File: src/rtl/mod_74x161_chain.sv
// mod_74x161_chain: N cascaded 74x161 synchronous 4-bit counters with ENP/ENT
// carry lookahead, forming one 4*N-bit counter.
// Ports:
//   CLK        rising-edge clock
//   CLR_n      asynchronous active-low clear of all stages
//   LOAD_n     synchronous active-low parallel load (all stages)
//   ENP        count enable P, common to all stages
//   ENT        count enable T into stage 0, also gates every RCO term
//   D          parallel load data, bit 0 = stage 0 LSB
//   Q          registered counter value
//   RCO_STAGE  per-stage ripple-carry out (combinational on Q and ENT)
//   RCO        terminal count of the whole chain (= RCO_STAGE[N-1])
module mod_74x161_chain #(
  parameter int unsigned N = 2
) (
  input  logic           CLK,
  input  logic           CLR_n,
  input  logic           LOAD_n,
  input  logic           ENP,
  input  logic           ENT,
  input  logic [4*N-1:0] D,
  output logic [4*N-1:0] Q,
  output logic [N-1:0]   RCO_STAGE,
  output logic           RCO
);

  localparam int unsigned W = 4 * N;

  logic [W-1:0] q_r;
  logic [W-1:0] q_next;
  logic [N-1:0] ent_stage;
  logic [N-1:0] rco_stage;

  // Carry lookahead: stage k is enabled when ENT is high and every lower
  // nibble is at terminal count. A running AND avoids a self-referencing
  // vector loop through ent_stage/rco_stage.
  always_comb begin
    logic carry;
    ent_stage = '0;
    rco_stage = '0;
    carry     = ENT;
    for (int unsigned k = 0; k < N; k++) begin
      ent_stage[k] = carry;
      rco_stage[k] = carry && (q_r[4*k +: 4] == 4'hF);
      carry        = rco_stage[k];
    end
  end

  // Next-state per stage: load beats count, count needs ENP and ENT_k.
  always_comb begin
    q_next = q_r;
    if (!LOAD_n) begin
      q_next = D;
    end else if (ENP) begin
      for (int unsigned k = 0; k < N; k++) begin
        if (ent_stage[k]) begin
          q_next[4*k +: 4] = q_r[4*k +: 4] + 4'd1;
        end
      end
    end
  end

  // Counter state; clear is asynchronous and overrides any edge action.
  always_ff @(posedge CLK or negedge CLR_n) begin
    if (!CLR_n) begin
      q_r <= '0;
    end else begin
      q_r <= q_next;
    end
  end

  assign Q         = q_r;
  assign RCO_STAGE = rco_stage;
  assign RCO       = rco_stage[N-1];

endmodule

File: config.mk
export PLATFORM = ihp-sg13g2
export DESIGN_NAME = mod_74x161_chain
export DESIGN_NICKNAME = d
export VERILOG_FILES = /design/src/rtl/mod_74x161_chain.sv
export SDC_FILE = /design/constraint.sdc
export NUM_CORES = 1
export LEC_CHECK = 0
export ABC_AREA = 1
export BUFFER_PORTS_ARGS = -buffer_cell sg13g2_buf_2
export CORE_AREA = 25 25 88 91
export CTS_CLUSTER_DIAMETER = 120
export CTS_CLUSTER_SIZE = 7
export DETAILED_ROUTE_END_ITERATION = 10
export DIE_AREA = 0 0 113 116
export GPL_TIMING_DRIVEN = 1
export PLACE_DENSITY_LB_ADDON = 0.2
export SLEW_MARGIN = 10
export SYNTH_ARGS = -nofsm -noshare
export SYNTH_HDL_FRONTEND = slang
export SYNTH_SLANG_ARGS = --single-unit
File: constraint.sdc
create_clock -name CLK -period 1.4 [get_ports CLK]
set_clock_uncertainty 0.1 [all_clocks]
set_input_delay 0.21 -clock CLK [delete_from_list [all_inputs] [get_ports CLK]]
set_output_delay 0.21 -clock CLK [all_outputs]
set_load 0.02 [all_outputs]
==> results.sh, run 1 <==
export IMPL_status="finished, final reports clean"
export IMPL_synth_cell_types=18
export IMPL_dr_pass1_iters=2
export IMPL_viasPerCell=5.18
export IMPL_fin_crit_ns=1.21
export IMPL_clock_sinks=8
export IMPL_layout_common_cells="26 x buf_2, 13 x nand2_1, 8 x dfrbpq_1, 8 x nor2_1, 6 x a21oi_1"
export IMPL_syn_area_per_cell_um2=13.6
export IMPL_die_area_mm2=0.0131
export IMPL_min_from="D[3]"
export IMPL_grt_pass1_vias=492
export IMPL_cts_hold_buf=0
export IMPL_syn_area_um2=882
export IMPL_ys_ff_latch=8
export IMPL_critical_path_class="flop to primary output"
export IMPL_drc=0
export IMPL_fin_area_mm2=0.00111
export IMPL_grt_max_degree=9
export IMPL_fmax_ghz=0.827
export IMPL_synth_seq_area_share_pct=44.4
export IMPL_htree_levels=1
export IMPL_worstPathArrival_ns=0.90
export IMPL_grtUsageTotal_pct=2.37
export IMPL_die_height_um=116
export IMPL_crit_fanout=4
export IMPL_cts_root_buf="buf_2"
export IMPL_final_common_cell="buf_2"
export IMPL_tap_cells=0
export IMPL_largest_reg_flops=8
export IMPL_p_per_area_mw_per_mm2=523
export IMPL_fin_tns_setup_ns=0
export IMPL_start_util_pct=22.0
export IMPL_drive_gt1_share_pct=34.1
export IMPL_antennaDiodeCount=0
export IMPL_hold_class="input port to flop"
export IMPL_worstSetupEndpointType="primary output"
export IMPL_r2r_start="Q[0]"
export IMPL_period_share_pct=86.4
export IMPL_drv_fanout=0
export IMPL_syn_nets=78
export IMPL_synth_compound_area_share_pct=10.3
export IMPL_postPlaceCellArea_mm2=0.00108
export IMPL_cts_max_path_buffers=2
export IMPL_yosys_area_share_simple_pct=35.4
export IMPL_numCtsBuffers=3
export IMPL_grt_pass1_wl_um=3280
export IMPL_routed_wl_um=2140
export IMPL_startpoint_type="flop"
export IMPL_clkTransAtPathRegs_ns=0.05
export IMPL_maxSlewHeadroom_pct=94.5
export IMPL_wl_per_cell_um=23.5
export IMPL_core_mm2=0.00401
export IMPL_cp_startpoint="Q[0]"
export IMPL_dr_first_iter_drc_count=11
export IMPL_final_antenna_net_count=0
export IMPL_die_w_um=113
export IMPL_hpwl_um=1790
export IMPL_synth_xor_area_share_pct=3.29
export IMPL_clk_latency_ns=0.15
export IMPL_grt_overflow=0
export IMPL_worst_pin_slew_ns=0.139
export IMPL_rsz0062_at_grt="false"
export IMPL_yosysWarnings=1
export IMPL_post_cts_setup_buffer_count=0
export IMPL_maxCapViolations=0
export IMPL_io_pins=24
export IMPL_fin_nets=106
export IMPL_syn2layout_area_growth_pct=25.9
export IMPL_cts_resized=0
export IMPL_netlist_instances=65
export IMPL_hold_violations=0
export IMPL_leakage_uw=0.181
export IMPL_port_buffers=23
export IMPL_vias=471
export IMPL_place_gp_congestion=0.482
export IMPL_vdd_drop_max_uv=1320
export IMPL_rows=17
export IMPL_slew_viol_final=0
export IMPL_finalSetupViolCount=0
export IMPL_synth_mux_area_fraction_pct=0
export IMPL_holdWs_ns=0.121
export IMPL_cts_tree="done"
export IMPL_grt_antenna_before_repair=0
export IMPL_synth_comb_area_leader="simple AND/OR/NAND/NOR gates"
export IMPL_critPathRequiredTime_ns=1.09
-- metrics by stage --
stage,std cells,util (%),power [µW],setup slack [ns]
CTS,91,27.7,587,0.184
floorplan,65,-,440,0.176
global route,91,27.7,612,0.106
finish,91,27.7,580,0.191
global placement,88,27.0,493,0.392
detailed placement,88,27.0,494,0.366
-- where the power goes --
group / switching [µW] / internal, µW
registers: 21.7 / 342
logic: 69.0 / 55.5
clock network: 50.0 / 42.4
total: 141 / 440
-- logic make-up (layout without fill, tap and decap cells) --
family | count (synthesis) | in the layout
buf+inv | 8 | 34
xor+xnor | 2 | 2
compound gates | 10 | 10
simple gates | 37 | 37
flops | 8 | 8
-- final cells by class --
cell class / count / area, µm²
Inverter: 6 / 36.3
Fill cell: 299 / 2900
Sequential cell: 8 / 392
Clock buffer: 3 / 27.2
Multi-Input combinational cell: 49 / 432
Timing Repair Buffer: 25 / 223
-- critical path: stages (launching register included) --
cell	delay, ns
dfrbpq_1	0.22
nand2_2	0.08
nor2b_2	0.08
and3_1	0.14
and3_1	0.13
buf_2	0.11
-- per-layer routing --
| metal | vias up | routed length [µm] | global-route usage (%) |
|---|---|---|---|
| Metal5 | - | 0 | 0 |
| Metal3 | 2 | 808 | 3.02 |
| Metal4 | 0 | 19 | 0 |
| Metal1 | 269 | - | - |
| Metal2 | 200 | 1310 | 6.86 |
-- Yosys cell counts --
| cell | number | share of area, % |
|---|---|---|
| inv_2 | 2 | 1.6 |
| and2_1 | 1 | 1.0 |
| nand3_1 | 5 | 5.1 |
| nor3_1 | 2 | 2.1 |
| buf_4 | 1 | 1.6 |
| xnor2_1 | 2 | 3.3 |
| and3_1 | 2 | 2.9 |
| inv_1 | 4 | 2.5 |
| o21ai_1 | 4 | 4.1 |
| a21oi_1 | 6 | 6.2 |
| nand2_2 | 2 | 2.5 |
| nand2_1 | 13 | 11 |
| nor2b_2 | 1 | 1.4 |
| buf_1 | 1 | 0.82 |
| nor2_1 | 8 | 6.6 |
| nor2b_1 | 1 | 1.0 |
| nand2b_1 | 2 | 2.1 |
| dfrbpq_1 | 8 | 44 |
-- worst paths after layout --
| check | to | slack, ns | cells after the start |
|---|---|---|---|
| min | Q[3] | 0.12 | 3 |
| max reg2reg | Q[7] | 0.47 | 6 |
| max in group asynchronous | Q[0] | 0.96 | 1 |
| min reg2reg | Q[1] | 0.23 | 2 |
| min in group asynchronous | Q[6] | 0.22 | 1 |
| max | RCO | 0.19 | 5 |
Note: power is estimated with default switching activity, not from simulation.
==> run 2, diff against run 1 <==
Settings changed: ABC_AREA 1 to 0.
==> run 2 against run 1 <==
  * Sequential share of layout area is 0.84 points lower
  * Die area is the same
  * Sequential power is 3% lower
  * Clock power grew 2.4%
  * Critical path depth down 1
  * Worst setup slack worse by 0.045 ns
  * Highest routed layer unchanged
==> results.sh, run 2 <==
export IMPL_status="finished, final reports clean"
export IMPL_post_place_ws_ns=0.330
export IMPL_wl_per_cell_um=27.6
export IMPL_multi_input_area_um2=490
export IMPL_clock_sinks=8
export IMPL_cp_startpoint="Q[0]"
export IMPL_synth_seq_area_share_pct=43.5
export IMPL_fin_tns_setup_ns=0
export IMPL_yosysTopAreaCell="dfrbpq_1"
export IMPL_routed_wl_um=2380
export IMPL_viasPerCell=5.91
export IMPL_syn_nets=73
export IMPL_die_height_um=116
export IMPL_path_cells="and4_1 -> and2_1 -> and3_1 -> buf_2"
export IMPL_vdd_drop_max_uv=1550
export IMPL_cp_num_buf_inv=1
export IMPL_tap_cells=0
export IMPL_cts_root_buf="buf_2"
export IMPL_cts_tree="done"
export IMPL_ys_top_cells_by_area="dfrbpq_1 43%, nand3_1 9.1%, and2_1 7.0%"
export IMPL_worst_pin_slew_ns=0.182
export IMPL_p_per_area_mw_per_mm2=489
export IMPL_netlist_instances=60
export IMPL_htree_levels=1
export IMPL_rows=17
export IMPL_synth_commonest_cells="9 x nand3_1, 8 x dfrbpq_1, 7 x and2_1"
export IMPL_grtUsageTotal_pct=2.71
export IMPL_core_mm2=0.00401
export IMPL_post_cts_setup_buffer_count=0
export IMPL_yosysMostFrequentCell="nand3_1"
export IMPL_clk_latency_ns=0.15
export IMPL_fmax_ghz=0.797
export IMPL_cts_max_path_buffers=2
export IMPL_syn2layout_area_growth_pct=26.2
export IMPL_synth_flop_cell="dfrbpq_1"
export IMPL_grt_overflow=0
export IMPL_yosysTopAreaCellShare_pct=43.5
export IMPL_drive_gt1_share_pct=30.2
export IMPL_synth_cell_types=18
export IMPL_comb_power_share_pct=19.3
export IMPL_final_antenna_net_count=0
export IMPL_power_frac_clock_pct=17.0
export IMPL_p_switching_uw=133
export IMPL_critPathRequiredTime_ns=1.09
export IMPL_rsz0062_at_grt="false"
export IMPL_final_common_cell="buf_2"
export IMPL_numCtsBuffers=3
export IMPL_worstPathArrival_ns=0.94
export IMPL_crit_fanout=7
export IMPL_antennaDiodeCount=0
export IMPL_largest_reg_flops=8
export IMPL_crit_family="simple AND/OR/NAND/NOR gates"
export IMPL_io_pins=24
export IMPL_grt_pass1_vias=554
export IMPL_maxSlewHeadroom_pct=92.7
export IMPL_seqPwrFrac_pct=63.7
export IMPL_finalSetupViolCount=0
export IMPL_fin_nets=101
export IMPL_fin_ws_ns=0.146
export IMPL_period_share_pct=89.6
export IMPL_cts_resized=0
export IMPL_cts_hold_buf=0
export IMPL_port_buffers=23
export IMPL_clkTransAtPathRegs_ns=0.06
export IMPL_grt_pass1_wl_um=3790
export IMPL_hold_violations=0
export IMPL_dr_first_iter_drc_count=39
export IMPL_p_sw_share_pct=24.0
export IMPL_dr_pass1_iters=4
export IMPL_startpoint_type="flop"
export IMPL_ys_ff_latch=8
export IMPL_syn_area_per_cell_um2=15.0
export IMPL_r2r_start="Q[0]"
export IMPL_die_w_um=113
export IMPL_die_area_mm2=0.0131
export IMPL_drc=0
export IMPL_maxCapViolations=0
export IMPL_syn_area_um2=902
export IMPL_fin_crit_ns=1.25
export IMPL_slew_viol_final=0
export IMPL_leakage_uw=0.182
export IMPL_hpwl_um=1910
export IMPL_worstSetupEndpointType="primary output"
export IMPL_min_from="D[1]"
export IMPL_start_util_pct=22.5
export IMPL_max_stage_delay_ns=0.26
export IMPL_p_int_uw=423
export IMPL_critical_path_class="flop to primary output"
export IMPL_num_fill_cells=285
export IMPL_layout_common_cells="26 x buf_2, 9 x nand3_1, 8 x dfrbpq_1"
export IMPL_place_gp_congestion=0.513
export IMPL_grt_max_degree=9
export IMPL_drv_fanout=0
export IMPL_hold_class="input port to flop"
export IMPL_grt_antenna_before_repair=0
export IMPL_yosysWarnings=1
export IMPL_worst_path_max_delay_cell="dfrbpq_1"
export IMPL_vias=508
export IMPL_seqCellArea_um2=392
run 2: changes by cell type after synthesis, sizes merged, moves of 2 or more:
cell,delta
inv,-5
xor2,+2
nand3,+4
a21oi,-3
nor3,-2
and2,+6
or4,+4
a22oi,+2
nand4,+3
nor2,-5
nand2,-10
run 2: kinds of logic after synthesis:
family	after synthesis	share of synthesized area (%)
DFF	8	43.5
and+or+nand+nor	36	39.0
AOI/OAI and AO/OA	10	10.5
buffers and inverters	3	2.21
xor gates and xnor gates	3	4.83
run 2: path summary, 6_finish.rpt:
path | to | cells after the start | slack [ns]
max | RCO | 4 | 0.15
min | Q[1] | 3 | 0.13
max reg2reg | Q[6] | 4 | 0.39
min reg2reg | Q[7] | 3 | 0.31
max in group asynchronous | Q[5] | 1 | 0.95
min in group asynchronous | Q[0] | 1 | 0.22
run 2: area by class of cell:
class | count | area share, %
repair buffers | 25 | 19.6
multi-input cells | 49 | 43.1
clock buffers | 3 | 2.39
flip-flops and latches | 8 | 34.4
inverters | 1 | 0.478
run 2: per-layer routing:
layer	vias up	part of all wire, %	routed length (µm)	global-route usage [%]
Metal1	278	-	-	-
Metal2	226	59	1390	7.31
Metal3	4	41	967	3.86
Metal4	0	0.55	13	0
Metal5	-	0	0	0
run 2: worst min-delay path: stages:
cell     delay, ns
buf_2         0.06
nor2_1        0.05
a21oi_1       0.04
run 2: through the flow:
step                area [µm²]  hold slack, ns  total power [µW]  util [%]  cells
floorplan                  902           0.207               413         -     60
global placement          1110           0.281               467      27.7     83
detailed placement        1110           0.288               468      27.7     83
CTS                       1140           0.123               562      28.4     86
global route              1140           0.122               587      28.4     86
finish                    1140           0.127               556      28.4     86
run 2: power by group through the flow:
| stage | registers [µW] | logic (µW) | clock network (µW) |
|---|---|---|---|
| floorplan | 370 | 43.3 | 0 |
| global placement | 358 | 109 | 0 |
| detailed placement | 359 | 109 | 0 |
| CTS | 354 | 110 | 98.5 |
| global route | 358 | 120 | 109 |
| finish | 354 | 107 | 94.8 |
==> run 3, diff against run 2 <==
Clock period 1.4 ns to 1.3 ns, I/O delays scaled along.
==> run 3 against run 2 <==
  * Via count up 3.1%
  * Total power rose by 8.4%
  * Sequential cell count did not move
  * Combinational power increased by 7%
  * Worst setup slack got worse by 0.042 ns
  * Clock power up 7%
  * Non-clock buffer count did not move
  * Cell area up 0.64%
  * Largest power group unchanged
==> results.sh, run 3 (synthesis gave the netlist of run 2 again) <==
export IMPL_tap_cells=0
export IMPL_min_from="D[2]"
export IMPL_clkTransAtPathRegs_ns=0.05
export IMPL_viasPerCell=6.09
export IMPL_hold_class="input port to flop"
export IMPL_startpoint_type="flop"
export IMPL_drv_fanout=0
export IMPL_cts_hold_buf=0
export IMPL_seqPwrFrac_pct=64.2
export IMPL_holdWs_ns=0.109
export IMPL_comb_power_share_pct=19.0
export IMPL_die_w_um=113
export IMPL_crit_fanout=7
export IMPL_dr_first_iter_drc_count=36
export IMPL_grt_max_degree=9
export IMPL_place_gp_congestion=0.514
export IMPL_leakage_uw=0.180
export IMPL_worstSetupEndpointType="primary output"
export IMPL_dr_pass1_iters=3
export IMPL_grtUsageTotal_pct=2.67
export IMPL_metal3_length_um=987
export IMPL_layout_common_cells="26 x buf_2, 9 x nand3_1, 7 x and2_1"
export IMPL_critical_path_class="flop to primary output"
export IMPL_placed_cells=83
export IMPL_vdd_drop_max_uv=1980
export IMPL_critPathRequiredTime_ns=1.00
export IMPL_final_cell_count_no_fill=86
export IMPL_fmax_ghz=0.836
export IMPL_cts_max_path_buffers=2
export IMPL_num_fill_cells=295
export IMPL_slew_viol_final=0
export IMPL_drc=0
export IMPL_wl_metal4_um=3
export IMPL_syn2layout_area_growth_pct=27.0
export IMPL_total_power_uw=603
export IMPL_hold_violations=0
export IMPL_fin_crit_ns=1.20
export IMPL_routed_wl_um=2350
export IMPL_rows=17
export IMPL_htree_levels=1
export IMPL_final_antenna_net_count=0
export IMPL_final_common_cell="buf_2"
export IMPL_die_area_mm2=0.0131
export IMPL_grt_pass1_wl_um=3790
export IMPL_p_switching_uw=143
export IMPL_grt_pass1_vias=556
export IMPL_io_pins=24
export IMPL_p_per_area_mw_per_mm2=527
export IMPL_rsz0062_at_grt="false"
export IMPL_numCtsBuffers=3
export IMPL_port_buffers=23
export IMPL_antennaDiodeCount=0
export IMPL_drive_gt1_share_pct=34.9
export IMPL_seqCellArea_um2=399
export IMPL_r2r_start="Q[0]"
export IMPL_post_cts_setup_buffer_count=0
export IMPL_worst_pin_slew_ns=0.178
export IMPL_vias=524
export IMPL_cts_root_buf="buf_2"
export IMPL_largest_reg_flops=8
export IMPL_start_util_pct=22.5
export IMPL_core_mm2=0.00401
export IMPL_grt_antenna_before_repair=0
export IMPL_maxCapViolations=0
export IMPL_grt_overflow=0
export IMPL_multi_input_area_um2=490
export IMPL_finalSetupViolCount=0
export IMPL_maxSlewHeadroom_pct=92.9
export IMPL_clock_sinks=8
export IMPL_fin_tns_setup_ns=0
export IMPL_die_height_um=116
export IMPL_power_frac_clock_pct=16.8
export IMPL_cts_resized=0
export IMPL_metal2_length_um=1360
export IMPL_worstPathArrival_ns=0.90
export IMPL_cts_tree="done"
export IMPL_fin_nets=101
export IMPL_status="finished, final reports clean"
export IMPL_hpwl_um=1900
export IMPL_wl_per_cell_um=27.3
export IMPL_clk_latency_ns=0.15
export IMPL_period_share_pct=92.0
export IMPL_cp_startpoint="Q[0]"
export IMPL_p_sw_share_pct=23.7
export IMPL_p_int_uw=460
run 3: metrics by stage:
stage               util (%)  worst slack, ns  area [µm²]
finish                  28.6            0.104        1140
global route            28.6          0.00604        1140
CTS                     28.4           0.0593        1140
detailed placement      27.7            0.238        1110
global placement        27.7            0.267        1110
floorplan                  -           0.0526         902
run 3: cell type report:
cell class	count	share of cell area [%]
Multi-Input combinational cell	49	42.8
Sequential cell	8	34.9
Timing Repair Buffer	25	19.5
Inverter	1	0.475
Clock buffer	3	2.38
run 3: path summary, 6_finish.rpt:
path,endpoint,slack [ns],cells after the start
setup / recovery,RCO,0.10,4
hold / removal,Q[2],0.11,3
setup reg to reg,Q[6],0.33,4
hold reg to reg,Q[0],0.29,2
max in group asynchronous,Q[6],0.87,1
min in group asynchronous,Q[2],0.21,1
run 3: worst max-delay path, stage by stage (launching register included):
cell      delay (ns)
dfrbpq_2        0.23
and4_1          0.17
and2_1          0.11
and3_1          0.13
buf_2           0.11
run 3: power by group through the flow:
stage	Sequential, µW	Combinational, µW	Clock, µW
after global routing	392	129	114
after CTS	382	117	102
after detailed placement	387	116	0
after global placement	385	118	0
final	387	115	101
after floorplan	398	46.6	0
run 3: metal layers:
metal | track usage [%] | part of all wire, %
Metal2 | 7.21 | 58
Metal4 | 0 | 0.13
Metal3 | 3.81 | 42
Metal5 | 0 | 0
